[src/rtl/mem_access_unit.sv]
// mem_access_unit: turns byte/half/word loads and stores into word accesses on an
// async-read, negedge-write data memory; sub-word stores use read-modify-write.
module mem_access_unit #(
    parameter int DATA_WIDTH = 32,
    parameter int ADDR_WIDTH = 6
) (
    input  logic                  clk,
    input  logic                  rst,
    input  logic                  req_valid,
    output logic                  ready,
    input  logic                  MemRead,
    input  logic                  MemWrite,
    input  logic [1:0]            size,
    input  logic                  unsigned_ld,
    input  logic [ADDR_WIDTH+1:0] addr,
    input  logic [DATA_WIDTH-1:0] wdata,
    output logic [DATA_WIDTH-1:0] rdata,
    output logic                  rdata_valid,
    output logic                  err,
    output logic [ADDR_WIDTH-1:0] mem_addr,
    output logic [DATA_WIDTH-1:0] mem_data,
    output logic                  MemWrite_o,
    output logic                  MemRead_o,
    input  logic [DATA_WIDTH-1:0] mem_q
);
    localparam logic [1:0] IDLE = 2'd0, READ = 2'd1, WRITE = 2'd2;
    logic [1:0] state, sz, lane;
    logic uns, st, acc, bad;
    logic [15:0] wd, hsel;
    logic [7:0] bsel;
    logic [DATA_WIDTH-1:0] ld_val, merged;
    assign ready = state == IDLE;
    assign acc = req_valid && ready && (MemRead || MemWrite);
    assign bad = (MemRead && MemWrite) || size == 2'b11 || (size == 2'b01 && addr[0]) ||
                 (size == 2'b10 && addr[1:0] != 2'b00);
    always_comb begin
        bsel = mem_q[8*lane +: 8];
        hsel = lane[1] ? mem_q[31:16] : mem_q[15:0];
        ld_val = sz == 2'b00 ? {{(DATA_WIDTH-8){bsel[7] & ~uns}}, bsel} :
                 sz == 2'b01 ? {{(DATA_WIDTH-16){hsel[15] & ~uns}}, hsel} : mem_q;
        merged = mem_q;
        if (sz == 2'b00) merged[8*lane +: 8] = wd[7:0];
        else merged[16*lane[1] +: 16] = wd;
    end
    always_ff @(posedge clk or posedge rst) begin
        if (rst) begin
            state <= IDLE;
            sz <= 2'b00;
            lane <= 2'b00;
            uns <= 1'b0;
            st <= 1'b0;
            wd <= '0;
            rdata <= '0;
            rdata_valid <= 1'b0;
            err <= 1'b0;
            mem_addr <= '0;
            mem_data <= '0;
            MemWrite_o <= 1'b0;
            MemRead_o <= 1'b0;
        end else begin
            rdata_valid <= 1'b0;
            err <= 1'b0;
            MemRead_o <= 1'b0;
            MemWrite_o <= 1'b0;
            case (state)
                IDLE: if (acc) begin
                    if (bad) err <= 1'b1;
                    else begin
                        mem_addr <= addr[ADDR_WIDTH+1:2];
                        sz <= size;
                        lane <= addr[1:0];
                        uns <= unsigned_ld;
                        st <= MemWrite;
                        wd <= wdata[15:0];
                        // word stores skip the read; everything else reads the old word first
                        if (MemWrite && size == 2'b10) begin
                            state <= WRITE;
                            MemWrite_o <= 1'b1;
                            mem_data <= wdata;
                        end else begin
                            state <= READ;
                            MemRead_o <= 1'b1;
                        end
                    end
                end
                READ: if (st) begin
                    state <= WRITE;
                    MemWrite_o <= 1'b1;
                    mem_data <= merged;
                end else begin
                    state <= IDLE;
                    rdata <= ld_val;
                    rdata_valid <= 1'b1;
                end
                default: state <= IDLE;
            endcase
        end
    end
endmodule
[config.mk]
export PLATFORM = asap7
export DESIGN_NAME = mem_access_unit
export DESIGN_NICKNAME = d
export VERILOG_FILES = /design/src/rtl/mem_access_unit.sv
export SDC_FILE = /design/constraint.sdc
export NUM_CORES = 1
export LEC_CHECK = 0
export ABC_AREA = 0
export BUFFER_PORTS_ARGS = -buffer_cell BUFx2_ASAP7_75t_R
export CAP_MARGIN = 5
export CORE_AREA = 1.2 1.2 13.5 16.7
export CORNER = WC
export CTS_CLUSTER_DIAMETER = 20
export DETAILED_ROUTE_END_ITERATION = 10
export DIE_AREA = 0 0 14.7 17.9
export GPL_TIMING_DRIVEN = 0
export HOLD_SLACK_MARGIN = 8.0
export PLACE_DENSITY = 0.8
export SYNTH_ARGS = -nofsm -noshare
export SYNTH_HDL_FRONTEND = slang
export SYNTH_SLANG_ARGS = --single-unit
export TNS_END_PERCENT = 1
[constraint.sdc]
# times in ps, capacitances in fF
create_clock -name clk -period 1045 [get_ports clk]
set_input_delay 104.5 -clock clk [delete_from_list [all_inputs] [get_ports clk]]
set_output_delay 104.5 -clock clk [all_outputs]
set_load 1 [all_outputs]
# Word level (Yosys, flattened, before mapping)
# Index checks and enable logic that the tools add are counted.
[totals]
wordCells = 82
mem_count = 0
ff_bits = 98
mem_bits_rw = 0
latch_bits = 0
inputBits = 80
rom_bits = 0
[op_classes]
eq_ne = 9
shifts = 5
order_cmp = 0
n_addsub = 2
div_mod_pow = 0
mul = 0
bitwise_logic = 5
n_reduce_logical = 18
muxes = 30
[op_table]
columns = ["operator", "count"]
rows = [
  ["2-to-1 mux 32 bit", 7],
  ["negation 5 -> 34 bit", 2],
  ["bitwise mux 32 bit", 2],
  ["one-hot mux 32 bit (2 select lines)", 1],
  ["variable shift 16 x 34 -> 32 bit (first input constant)", 1],
  ["variable shift 8 x 34 -> 32 bit (first input constant)", 1],
  ["indexed part select 16 x 34 -> 32 bit", 1],
  ["indexed part select 8 x 34 -> 32 bit", 1],
  ["indexed part select 32 x 6 -> 8 bit", 1],
  ["2-to-1 mux 16 bit", 1],
  ["2-to-1 mux 1 bit", 13],
  ["2-to-1 mux 2 bit", 4],
  ["equality test 2 x 1 -> 1 bit (second input constant)", 3],
  ["logical AND 1 bit", 6],
  ["AND reduction 5 bit", 1],
  ["equality test 2 bit (second input constant)", 2],
  ["logical NOT 2 bit", 2],
  ["logical OR 1 bit", 4],
  ["inequality test 2 x 1 -> 1 bit (second input constant)", 2],
  ["inequality test 2 bit (second input constant)", 2],
  ["one-hot mux 2 bit (2 select lines)", 1],
  ["AND reduction 2 bit", 2],
  ["nonzero test 2 bit", 2],
  ["NOT 1 bit", 3],
  ["other kinds (3)", 4],
]

# Longest topological paths before layout
# Gate-level depths: netlist (run 1).
[depth]
word_depth = 7
ltp_mapped = 7
depth_no_buf = 6

# Least setup slack after synthesis (run 1)
# OpenSTA, ideal clock, no wires.
[synth_path]
kind = "reg-to-reg"
from = "register sz[0]"
to = "register mem_data[0]"
stages_incl_launch_ff = 8
arrival_ps = 386.4
setup_ps = 38.1
synth_period_minus_slack_ps = 424.5
path_buffers = 2
required_time_ps = 1006.9
path_slack_ps = 620.5
cell_sequence = "DFFASRHQNx1 -> AND2x2 -> BUFx6f -> AO21x1 -> BUFx4f -> OA21x2 -> AO22x1 -> OAI21x1"
[synth_between]
elab_chain_len = 4
[synth_rtl]
columns = ["item", "line_no", "rtl"]
rows = [
  ["from (decl)", "27", "logic [1:0] state, sz, lane;"],
  ["from (signal assigned)", "70", "sz <= size;"],
  ["logical NOT 2 bit", "42", "if (sz == 2'b00) merged[8*lane +: 8] = wd[7:0];"],
  ["2-to-1 mux 32 bit", "42", ""],
  ["2-to-1 mux 32 bit", "86", "READ: if (st) begin"],
  ["one-hot mux 32 bit (2 select lines)", "65", "case (state)"],
  ["to (signal assigned)", "79", "mem_data <= wdata;"],
  ["to (signal assigned)", "89", "mem_data <= merged;"],
  ["to (decl)", "21", "output logic [DATA_WIDTH-1:0] mem_data,"],
]
# Every way passes these cells. The select of a mux whose other input is x is not followed.
# A chain may end at the register's enable or synchronous reset.

# Final worst setup path (run 1)
[layout_path]
from = "register sz[0]"
to = "register rdata[4]"
[layout_between]
elab_chain_len = 3
word_cells_on_any_way = 4
cone_classes = "1 x eq/ne; 2 x mux; 1 x reduce/logical"
[layout_rtl]
columns = ["item", "line_no", "rtl"]
rows = [
  ["equality test 2 x 1 -> 1 bit", "40", "sz == 2'b01 ? {{(DATA_WIDTH-16){hsel[15] & ~uns}}, hsel} : mem_q;"],
  ["2-to-1 mux 32 bit", "40", ""],
  ["2-to-1 mux 32 bit (*)", "39", "ld_val = sz == 2'b00 ? {{(DATA_WIDTH-8){bsel[7] & ~uns}}, bsel} :"],
  ["to (signal assigned)", "92", "rdata <= ld_val;"],
  ["to (decl)", "17", "output logic [DATA_WIDTH-1:0] rdata,"],
]
# Every way passes the cells marked *; elsewhere a longest branch is shown, timed or not.

==> run_results.csv, run 1 <==
group,metric,value,unit
detailed_routing,num_vias,7585,
worst_setup_path,crit_slowest_cell,"DFFASRHQNx1",
layout,layout_commonest_cell,"BUFx2",
hold_path,holdPathStages,2,
layout,synthToLayoutAreaGrowth,23.1,%
place,dp_hpwl,1960,µm
grt,grt_overflow,0,
yosys,syn_inst,716,
clocking,clk_pin_slew,44,ps
die,io_pins,155,
clocking,cts.sinks,98,
worst_setup_path,critPathCaptureType,"register",
yosys,synth.distinct_cells,33,
layout,fin_util,0.611,
grt,grt_pass1_vias,7210,
yosys,ys_seq_area_frac,0.404,
detailed_routing,ant_nets,0,
worst_setup_path,rr_endpoint,"rdata[4]",
worst_setup_path,timing.rr.start,"sz[0]",
clocking,h-tree-depth,3,
die,core-area,185,µm²
die,dieHeight,17.9,µm
job,cap_viol_max_count,0,
detailed_routing,drt_wl_total,2440,µm
hold_path,min_path_type,"input port to register",
worst_setup_path,r2r_cells,6,
power_and_ir_drop,powerDensity,3510,mW/mm²
place,io_buffers,154,
yosys,yosysWarnings,1,
grt,grt_max_degree,37,
hold_path,whs_endpoint,"err",
timing,clock_skew,8.01,ps
timing,maxSlewViolCount,0,
yosys,synthArstFlopShare,1.00,
timing,setup_slack,569,ps
detailed_routing,drt-vias-per-instance,6.91,
timing,setup_violations,0,
place,dp_slack,579,ps
die,die_w,14.7,µm
clocking,max-clock-path-buffers,2,
timing,min_period,476,ps
detailed_routing,route.detailed.drc,0,
layout,num-fill-cells,1085,
power_and_ir_drop,finalPower,0.000398,W
die,dieArea,263,µm²
die,num_rows,56,
timing,final_hold_viol_count,0,
worst_setup_path,crit_type,"register to register",
hold_path,hp-start,"req_valid",
worst_setup_path,crit_required,1112,ps
timing,max_freq,2.10,GHz
worst_setup_path,path_cells,"NAND2x1, BUFx2, BUFx2, AOI21x1, AO221x1, OAI21x1",
detailed_routing,m4WireLength,323,µm
detailed_routing,drtIter0Drc,154,
detailed_routing,drt_pass1_iterations,5,
worst_setup_path,cp-start-kind,"register",
timing,worst_slew_pin_slew,143,ps
yosys,avgSynthCellArea,0.128,µm²
grt,grt_pass1_wl,3730,µm
worst_setup_path,cp_data_arrival_time,543,ps
clocking,cts_setup_buffers,0,
worst_setup_path,max_stage_delay,131,ps
clocking,cts_buffers,9,
layout,layout_common_cells,"188 x BUFx2, 119 x INVx1, 98 x DFFASRHQNx1, 98 x TIEHIx1, 78 x NAND2x1",
clocking,cts_resized,0,
clocking,clk_latency,100,ps
clocking,cts_root_buf,"BUFx4",
timing,max_slew_margin,0.553,
layout,drive_gt1_frac,0.357,
yosys,ys_ff_latch,98,
timing,setup_tns,0,ps
layout,insertedDiodeCount,0,
yosys,syn_area,92.0,µm²
worst_setup_path,crit_fanout,10,
clocking,cts_hold_buf,0,
die,start_util,0.496,
clocking,cts_tree,"built",
power_and_ir_drop,leakage,1090,nW
place,place.gp.congestion,0.625,
detailed_routing,wl_m2,726,µm
detailed_routing,routedWlPerCell,2.22,µm
timing,finalCritPeriodShare,0.455,
layout,fin_nets,1060,
yosys,synth_ff_type,"DFFASRHQNx1",
power_and_ir_drop,peakVddDrop,1010,µV
detailed_routing,dr_wl_m3,1220,µm
worst_setup_path,cpMostUsedCell,"BUFx2",
status,status,"finished, final reports clean",
grt,track_usage,0.113,
timing,grt_setup_unrepaired,"no",
worst_setup_path,ff2ff_setup_slack,569,ps
flip-flops by register name, indices dropped and copies added (netlist names):
name and flops:
MemRead_o 1, MemWrite_o 1, err 1, lane 2, mem_addr 6, mem_data 32
rdata 32, rdata_valid 1, st 1, state 2, sz 2, uns 1
wd 16
power breakdown:
part / leakage [nW] / total (W) / switching [W] / internal, W
combinational: 810 / 0.000187 / 0.0000876 / 0.0000986
sequential: 248 / 0.000159 / 0.0000260 / 0.000133
clock: 32.4 / 0.0000521 / 0.0000299 / 0.0000222
total: 1090 / 0.000398 / 0.000143 / 0.000253
Yosys cell counts, types with 4 or more instances:
| cell type | count | area, µm² |
|---|---|---|
| INVx1 | 120 | 5.25 |
| DFFASRHQNx1 | 98 | 37.1 |
| NAND2x1 | 78 | 6.82 |
| AO21x1 | 62 | 5.42 |
| OA21x2 | 55 | 5.61 |
| BUFx2 | 34 | 2.48 |
| OA211x2 | 32 | 3.73 |
| OR3x1 | 28 | 2.45 |
| OAI21x1 | 27 | 3.15 |
| AOI21x1 | 22 | 2.57 |
| NOR2x1 | 22 | 1.92 |
| AND3x1 | 20 | 1.75 |
| AO22x1 | 20 | 2.62 |
| AND2x2 | 16 | 1.40 |
| AND4x1 | 16 | 1.63 |
| BUFx3 | 12 | 1.05 |
| OR3x2 | 10 | 1.02 |
| AOI22x1 | 8 | 1.17 |
| OAI22x1 | 8 | 1.17 |
| OR2x2 | 6 | 0.525 |
| AO221x1 | 4 | 0.583 |
worst max-delay path: cells and delay by family, from the launching register on:
kind	cells	cell delay, ps
AOI/OAI and AO/OA	3	87
buffers and inverters	2	142
DFF	1	131
and+or+nand+nor	1	80
metal layers:
layer / global-route usage / vias to the layer above
M1: - / 2820
M2: 0.234 / 4050
M3: 0.237 / 579
M4: 0.0312 / 126
M5: 0.0528 / 6
M6: 0 / 4
M7: 0 / -
cell type report:
cell class	instances	area, µm²	area share
Multi-Input combinational cell	443	44.9	0.396
Clock inverter	4	0.394	0.00348
Inverter	122	5.45	0.0482
Clock buffer	12	1.47	0.0130
Buffer	52	4.46	0.0394
Tie cell	98	4.29	0.0379
Sequential cell	98	37.1	0.328
Timing Repair Buffer	156	11.9	0.105
Tap cell	112	3.27	0.0288
per-stage QoR:
step	area, µm²	hold WS [ps]	cells
3_5_place_dp	111	82.8	1081
6_report	113	25.0	1097
4_1_cts	113	21.3	1097
5_1_grt	113	18.2	1097
3_3_place_gp	111	82.4	1079
2_1_floorplan	96.2	79.1	813
worst max-delay path by stage:
stage,startpoint,endpoint,slack (ps),depth (start not counted)
after floorplan,rst,MemRead_o,482,1
after global placement,rst,lane[0],322,2
after detailed placement,MemWrite,mem_data[8],579,7
after CTS,state[1],ready,567,4
after global routing,state[1],ready,554,4
final,sz[0],rdata[4],569,6
logic make-up (layout without fill, tap and decap cells):
kind of cell	Yosys count	in the layout	share of synthesized area
xor gates and xnor gates	1	1	0.00190
buffers and inverters	174	346	0.107
AOI/OAI and AO/OA	243	243	0.291
and+or+nand+nor	199	199	0.195
other	1	98	0.000476
DFF	98	98	0.404
Note: power is estimated with default switching activity, not from simulation.
==> run 2, diff against run 1 <==
--- a/config.mk
+++ b/config.mk
@@ -5,14 +5,14 @@
 export SDC_FILE = /design/constraint.sdc
 export NUM_CORES = 1
 export LEC_CHECK = 0
-export ABC_AREA = 0
+export ABC_AREA = 1
 export BUFFER_PORTS_ARGS = -buffer_cell BUFx2_ASAP7_75t_R
 export CAP_MARGIN = 5
-export CORE_AREA = 1.2 1.2 13.5 16.7
+export CORE_AREA = 1.2 1.2 14.2 17.7
 export CORNER = WC
 export CTS_CLUSTER_DIAMETER = 20
 export DETAILED_ROUTE_END_ITERATION = 10
-export DIE_AREA = 0 0 14.7 17.9
+export DIE_AREA = 0 0 15.4 18.9
 export GPL_TIMING_DRIVEN = 0
 export HOLD_SLACK_MARGIN = 8.0
 export PLACE_DENSITY = 0.8
==> constraint.sdc (replaced) <==
# times in ps, capacitances in fF
create_clock -name clk -period 466 [get_ports clk]
set_input_delay 46.6 -clock clk [delete_from_list [all_inputs] [get_ports clk]]
set_output_delay 46.6 -clock clk [all_outputs]
set_load 1 [all_outputs]
==> run 2 against run 1 <==
  * First-iteration DRC count increased by 25%
  * Synthesized cell count increased by 14%
  * Wire length increased by 13%
  * Global-route usage increased by 0.052 points
  * Critical path depth increased by 2
  * Sequential share of layout area decreased by 4.9 points
  * Sequential cell count unchanged
  * Clock skew increased by 1.3 ps
  * Via count increased by 15%
  * Non-clock buffer count increased by 93
  * Worst setup slack got worse by 550 ps
  * Critical endpoint is now mem_data[10]
  * Largest cell class unchanged
  * Largest power group unchanged
==> run_results.csv, run 2 <==
group,metric,value,unit
detailed_routing,route.detailed.drc,0,
timing,clock_skew,9.28,ps
die,die_w,15.4,µm
worst_setup_path,crit_type,"register to register",
power_and_ir_drop,powerDensity,7310,mW/mm²
clocking,cts_buffers,9,
die,core-area,209,µm²
die,dieHeight,18.9,µm
power_and_ir_drop,leakage,1270,nW
layout,layout_common_cells,"271 x BUFx2, 122 x INVx1, 116 x OAI21x1",
yosys,synth_top_area_share,0.357,
yosys,yosys.area_share.simple,0.168,
yosys,synth_area_leader_cell,"DFFASRHQNx1",
layout,layout_commonest_cell,"BUFx2",
worst_setup_path,timing.rr.start,"state[0]",
yosys,synth_comb_area_leader,"compound AO/OA/AOI/OAI gates",
layout,fin_nets,1252,
grt,grt_max_degree,37,
clocking,cts_root_buf,"BUFx4",
die,start_util,0.497,
clocking,clk_latency,104,ps
worst_setup_path,crit_required,538,ps
detailed_routing,drt_wl_total,2740,µm
die,num_rows,60,
timing,max_slew_margin,0.500,
clocking,cts.sinks,98,
timing,maxSlewViolCount,0,
grt,grt_pass1_wl,4250,µm
layout,fin_util,0.636,
yosys,synthArstFlopShare,1.00,
timing,worst_slew_pin_slew,160,ps
place,place.gp.congestion,0.629,
layout,synthToLayoutAreaGrowth,27.8,%
yosys,syn_area,104,µm²
grt,grt_overflow,0,
yosys,ys_seq_area_frac,0.357,
clocking,max-clock-path-buffers,2,
worst_setup_path,cp-start-kind,"register",
hold_path,min_path_type,"input port to register",
yosys,synth_common_cells,"123 x INVx1, 116 x OAI21x1, 98 x DFFASRHQNx1, 93 x NOR2x1, 88 x AOI21x1",
grt,grt_pass1_vias,7847,
timing,min_period,449,ps
job,cap_viol_max_count,0,
timing,setup_tns,0,ps
die,io_pins,155,
yosys,syn_inst,819,
layout,top_regs,"mem_data x32, rdata x32, wd x16",
yosys,yosysWarnings,1,
power_and_ir_drop,peakVddDrop,2820,µV
timing,grt_setup_unrepaired,"no",
die,dieArea,291,µm²
yosys,synth_xor_area_frac,0,
worst_setup_path,critPathCaptureType,"register",
clocking,h-tree-depth,3,
timing,final_hold_viol_count,0,
detailed_routing,drt-vias-per-instance,6.75,
yosys,synth_most_common_cell,"INVx1",
detailed_routing,num_vias,8751,
layout,insertedDiodeCount,0,
detailed_routing,ant_nets,0,
worst_setup_path,cp_data_arrival_time,521,ps
detailed_routing,routedWlPerCell,2.11,µm
yosys,ys_ff_latch,98,
yosys,yosys.area_share.adder,0,
yosys,synth.distinct_cells,28,
timing,setup_violations,0,
worst_setup_path,critPathLaunch,"state[0]",
grt,track_usage,0.114,
yosys,avgSynthCellArea,0.127,µm²
place,dp_hpwl,2190,µm
timing,finalCritPeriodShare,0.964,
clocking,cts_tree,"built",
yosys,synth_area_leaders,"DFFASRHQNx1 36%, OAI21x1 13%, AOI21x1 9.9%",
timing,max_freq,2.23,GHz
place,io_buffers,154,
status,status,"finished, final reports clean",
layout,drive_gt1_frac,0.331,
yosys,synth_compound_gate_area_share,0.369,
worst_setup_path,crit_fanout,10,
hold_path,hp-start,"mem_q[16]",
detailed_routing,drt_pass1_iterations,4,
yosys,synth_ff_type,"DFFASRHQNx1",
clocking,clk_pin_slew,51,ps
detailed_routing,drtIter0Drc,193,
-- run 2: cell types whose count changed after synthesis, moves of 16 or more --
cell	before	now
NAND2x1	78	55
AOI22x1	8	24
OA21x2	55	37
OAI21x1	27	116
OA211x2	32	0
OR3x1	28	7
AO22x1	20	0
NOR2x1	22	93
AND4x1	16	0
AOI21x1	22	88
-- run 2: kinds of logic (layout without fill, tap and decap cells) --
kind of cell,count (synthesis),in the layout
simple gates,193,193
flops,98,98
compound gates,341,341
other cells,1,98
buf+inv,186,447
-- run 2: where the power goes --
part	switching [W]	internal [W]	total [W]
clock	0.0000792	0.0000373	0.000117
combinational	0.000304	0.000223	0.000528
sequential	0.0000378	0.000289	0.000327
total	0.000421	0.000549	0.000972
-- run 2: per-layer routing --
layer / routed length [µm] / GRT usage / part of all wire / vias up
M7: 0 / 0 / 0 / -
M6: 2 / 0 / 0.00073 / 0
M5: 125 / 0.0378 / 0.046 / 2
M4: 300 / 0.0301 / 0.11 / 122
M3: 1410 / 0.240 / 0.51 / 670
M2: 904 / 0.247 / 0.33 / 4685
M1: - / - / - / 3272
-- run 2: final timing paths --
kind | end | slack [ps] | depth (start not counted)
min reg2reg | rdata[0] | 81 | 1
min in group asynchronous | mem_data[17] | 16 | 5
max in group asynchronous | st | 345 | 6
min | rdata[16] | 10 | 4
max | mem_data[10] | 17 | 8
max reg2reg | mem_data[10] | 17 | 8
-- run 2: cell type report --
| type | count | area (µm²) |
|---|---|---|
| multi-input cells | 534 | 55.9 |
| tie cells | 98 | 4.29 |
| well taps | 120 | 3.50 |
| repair buffers | 245 | 18.6 |
| flip-flops and latches | 98 | 37.1 |
| fillers | 1197 | 76.1 |
| plain buffers | 56 | 5.07 |
| clock buffers | 9 | 0.919 |
| inverters | 130 | 5.85 |
| clock inverters | 7 | 1.63 |
-- run 2: per-stage QoR --
stage               cells  setup WS (ps)  power, W  hold WS [ps]  cell area [µm²]
finish               1297           17.0  0.000972          10.4              133
floorplan             916           65.9  0.000710          54.1              108
CTS                  1287           20.8  0.000971          8.26              132
global route         1297           3.82   0.00101          8.70              133
global placement     1190           31.1  0.000843          81.4              123
detailed placement   1193           28.2  0.000850          82.0              124
-- run 2: what timing repair did --
item | CTS | global route
hold endpoints to repair | 113 | 11
setup buffers | 0 | 0
hold buffers | 78 | 10
resized for setup | 0 | 0
-- run 2: worst max-delay path: stages (launching register included) --
cell and delay, ps:
DFFASRHQNx1 110, AND2x4 46, NAND3x2 36, INVx3 21, BUFx6f 34, AOI21x1 67, BUFx6f 61, OAI21x1 21
OAI21x1 14
==> run 3, diff against run 2 <==
==> constraint.sdc (replaced) <==
# times in ps, capacitances in fF
create_clock -name clk -period 575 [get_ports clk]
set_input_delay 57.5 -clock clk [delete_from_list [all_inputs] [get_ports clk]]
set_output_delay 57.5 -clock clk [all_outputs]
set_load 1 [all_outputs]
==> run 3 against run 2 <==
  * Worst setup slack gained 110 ps
  * Worst hold slack lost 0.28 ps
  * Core utilization shrank 1.6 points
  * Sequential power shrank 19%
  * Critical path depth shrank 1
  * Global-route usage shrank 0.23 points
  * Total power shrank 19%
  * Clock skew is essentially flat
  * Sequential share of layout area grew 0.74 points
  * Via count shrank 2.7%
  * Register-to-register slack gained 110 ps
  * Non-clock buffer count shrank 36
  * Critical endpoint is now rdata[23]
  * Highest routed layer is now M7
==> run_results.csv, run 3 (synthesis results as in run 2) <==
group,metric,value,unit
timing,finalCritPeriodShare,0.775,
detailed_routing,ant_nets,0,
hold_path,hp-start,"wdata[3]",
power_and_ir_drop,power_frac_seq,0.338,
power_and_ir_drop,pwr-share-comb,0.540,
die,dieArea,291,µm²
timing,maxSlewViolCount,0,
place,placed_cell_area,124,µm²
timing,max_slew_margin,0.499,
timing,final_hold_viol_count,0,
power_and_ir_drop,powerDensity,6050,mW/mm²
clocking,cts_buffers,9,
power_and_ir_drop,leakage,1230,nW
clocking,max-clock-path-buffers,2,
power_and_ir_drop,clkPwrFrac,0.121,
grt,grt_pass1_wl,4150,µm
detailed_routing,drt-vias-per-instance,6.75,
layout,fin_cells,1261,
worst_setup_path,crit_fanout,10,
power_and_ir_drop,p_sw,0.000336,W
die,core-area,209,µm²
clocking,clk_pin_slew,48,ps
die,dieHeight,18.9,µm
timing,min_period,446,ps
grt,grt_overflow,0,
clocking,cts_resized,0,
timing,worst_slew_pin_slew,160,ps
die,num_rows,60,
timing,grt_setup_unrepaired,"no",
timing,setup_slack,129,ps
worst_setup_path,cp-start-kind,"register",
detailed_routing,routedWlPerCell,2.14,µm
layout,layout_commonest_cell,"BUFx2",
power_and_ir_drop,peakVddDrop,2160,µV
grt,grt_pass1_vias,7787,
layout,insertedDiodeCount,0,
power_and_ir_drop,finalPower,0.000784,W
place,place.gp.congestion,0.636,
layout,synthToLayoutAreaGrowth,24.5,%
clocking,cts_tree,"built",
place,dp_hpwl,2190,µm
place,io_buffers,154,
detailed_routing,drtIter0Drc,170,
layout,drive_gt1_frac,0.309,
place,dp_cells,1192,
clocking,h-tree-depth,3,
timing,setup_violations,0,
layout,layout_common_cells,"236 x BUFx2, 122 x INVx1, 116 x OAI21x1",
worst_setup_path,critPathCaptureType,"register",
status,status,"finished, final reports clean",
detailed_routing,drt_pass1_iterations,4,
clocking,clk_latency,103,ps
detailed_routing,num_vias,8517,
timing,whs,10.1,ps
power_and_ir_drop,p_sw_frac,0.429,
die,io_pins,155,
worst_setup_path,critPathLaunch,"lane[1]",
timing,clock_skew,9.23,ps
layout,num-fill-cells,1186,
worst_setup_path,timing.rr.start,"lane[1]",
place,dp_slack,139,ps
worst_setup_path,crit_required,651,ps
layout,top_regs,"mem_data x32, rdata x32, wd x16",
layout,finalInstanceArea,130,µm²
grt,grt_max_degree,39,
timing,max_freq,2.24,GHz
die,start_util,0.497,
grt,track_usage,0.112,
worst_setup_path,cp_data_arrival_time,521,ps
clocking,cts_root_buf,"BUFx4",
power_and_ir_drop,intPower,0.000446,W
clocking,cts.sinks,98,
job,cap_viol_max_count,0,
hold_path,min_path_type,"input port to register",
die,die_w,15.4,µm
detailed_routing,route.detailed.drc,0,
layout,fin_nets,1216,
detailed_routing,drt_wl_total,2700,µm
worst_setup_path,crit_type,"register to register",
run 3: what timing repair did:
action | 4_1_cts | 5_1_grt
hold buffers | 52 | 1
setup buffers | 0 | 0
endpoints found under the hold margin | 71 | 1
endpoints found under the setup margin | 0 | 0
run 3: path summary, 6_finish.rpt:
| check | end | slack, ps | depth (start not counted) |
|---|---|---|---|
| worst min register to register | rdata[3] | 80 | 1 |
| worst min-delay path | mem_data[3] | 10 | 5 |
| min in group asynchronous | mem_data[17] | 22 | 4 |
| worst max register to register | rdata[23] | 129 | 7 |
| max in group asynchronous | lane[0] | 433 | 5 |
| worst max-delay path | rdata[23] | 129 | 7 |
run 3: cell type report:
cell class,count,area (µm²),share of cell area
Buffer,56,5.07,0.0392
Clock buffer,10,1.12,0.00867
Clock inverter,6,0.889,0.00687
Inverter,130,5.85,0.0451
Multi-Input combinational cell,534,55.9,0.432
Sequential cell,98,37.1,0.287
Tap cell,120,3.50,0.0270
Tie cell,98,4.29,0.0331
Timing Repair Buffer,209,15.7,0.121
run 3: power by group through the flow:
stage	clock (W)	sequential, W	combinational, W
after floorplan	0	0.000266	0.000310
after global placement	0	0.000270	0.000414
after detailed placement	0	0.000270	0.000418
after CTS	0.0000955	0.000265	0.000424
after global routing	0.0000998	0.000268	0.000447
final	0.0000952	0.000265	0.000423
run 3: routing by layer:
metal | GRT usage | vias to the layer above | wire length (µm)
M7 | 0.00193 | - | 7
M6 | 0.000209 | 4 | 0
M5 | 0.0488 | 4 | 178
M4 | 0.0301 | 150 | 270
M3 | 0.230 | 590 | 1350
M2 | 0.235 | 4569 | 893
M1 | - | 3200 | -
run 3: stage by stage:
stage,setup TNS (ps),util
detailed placement,0,0.591
global route,0,0.620
CTS,0,0.619
floorplan,0,-
finish,0,0.620
global placement,-10070,0.588
run 3: critical path: stages, from the launching register on:
cell	delay (ps)
DFFASRHQNx1	136
INVx2	42
NOR2x2	38
AOI22x1	24
AOI21x1	39
OAI21x1	58
BUFx6f	56
AOI21x1	22
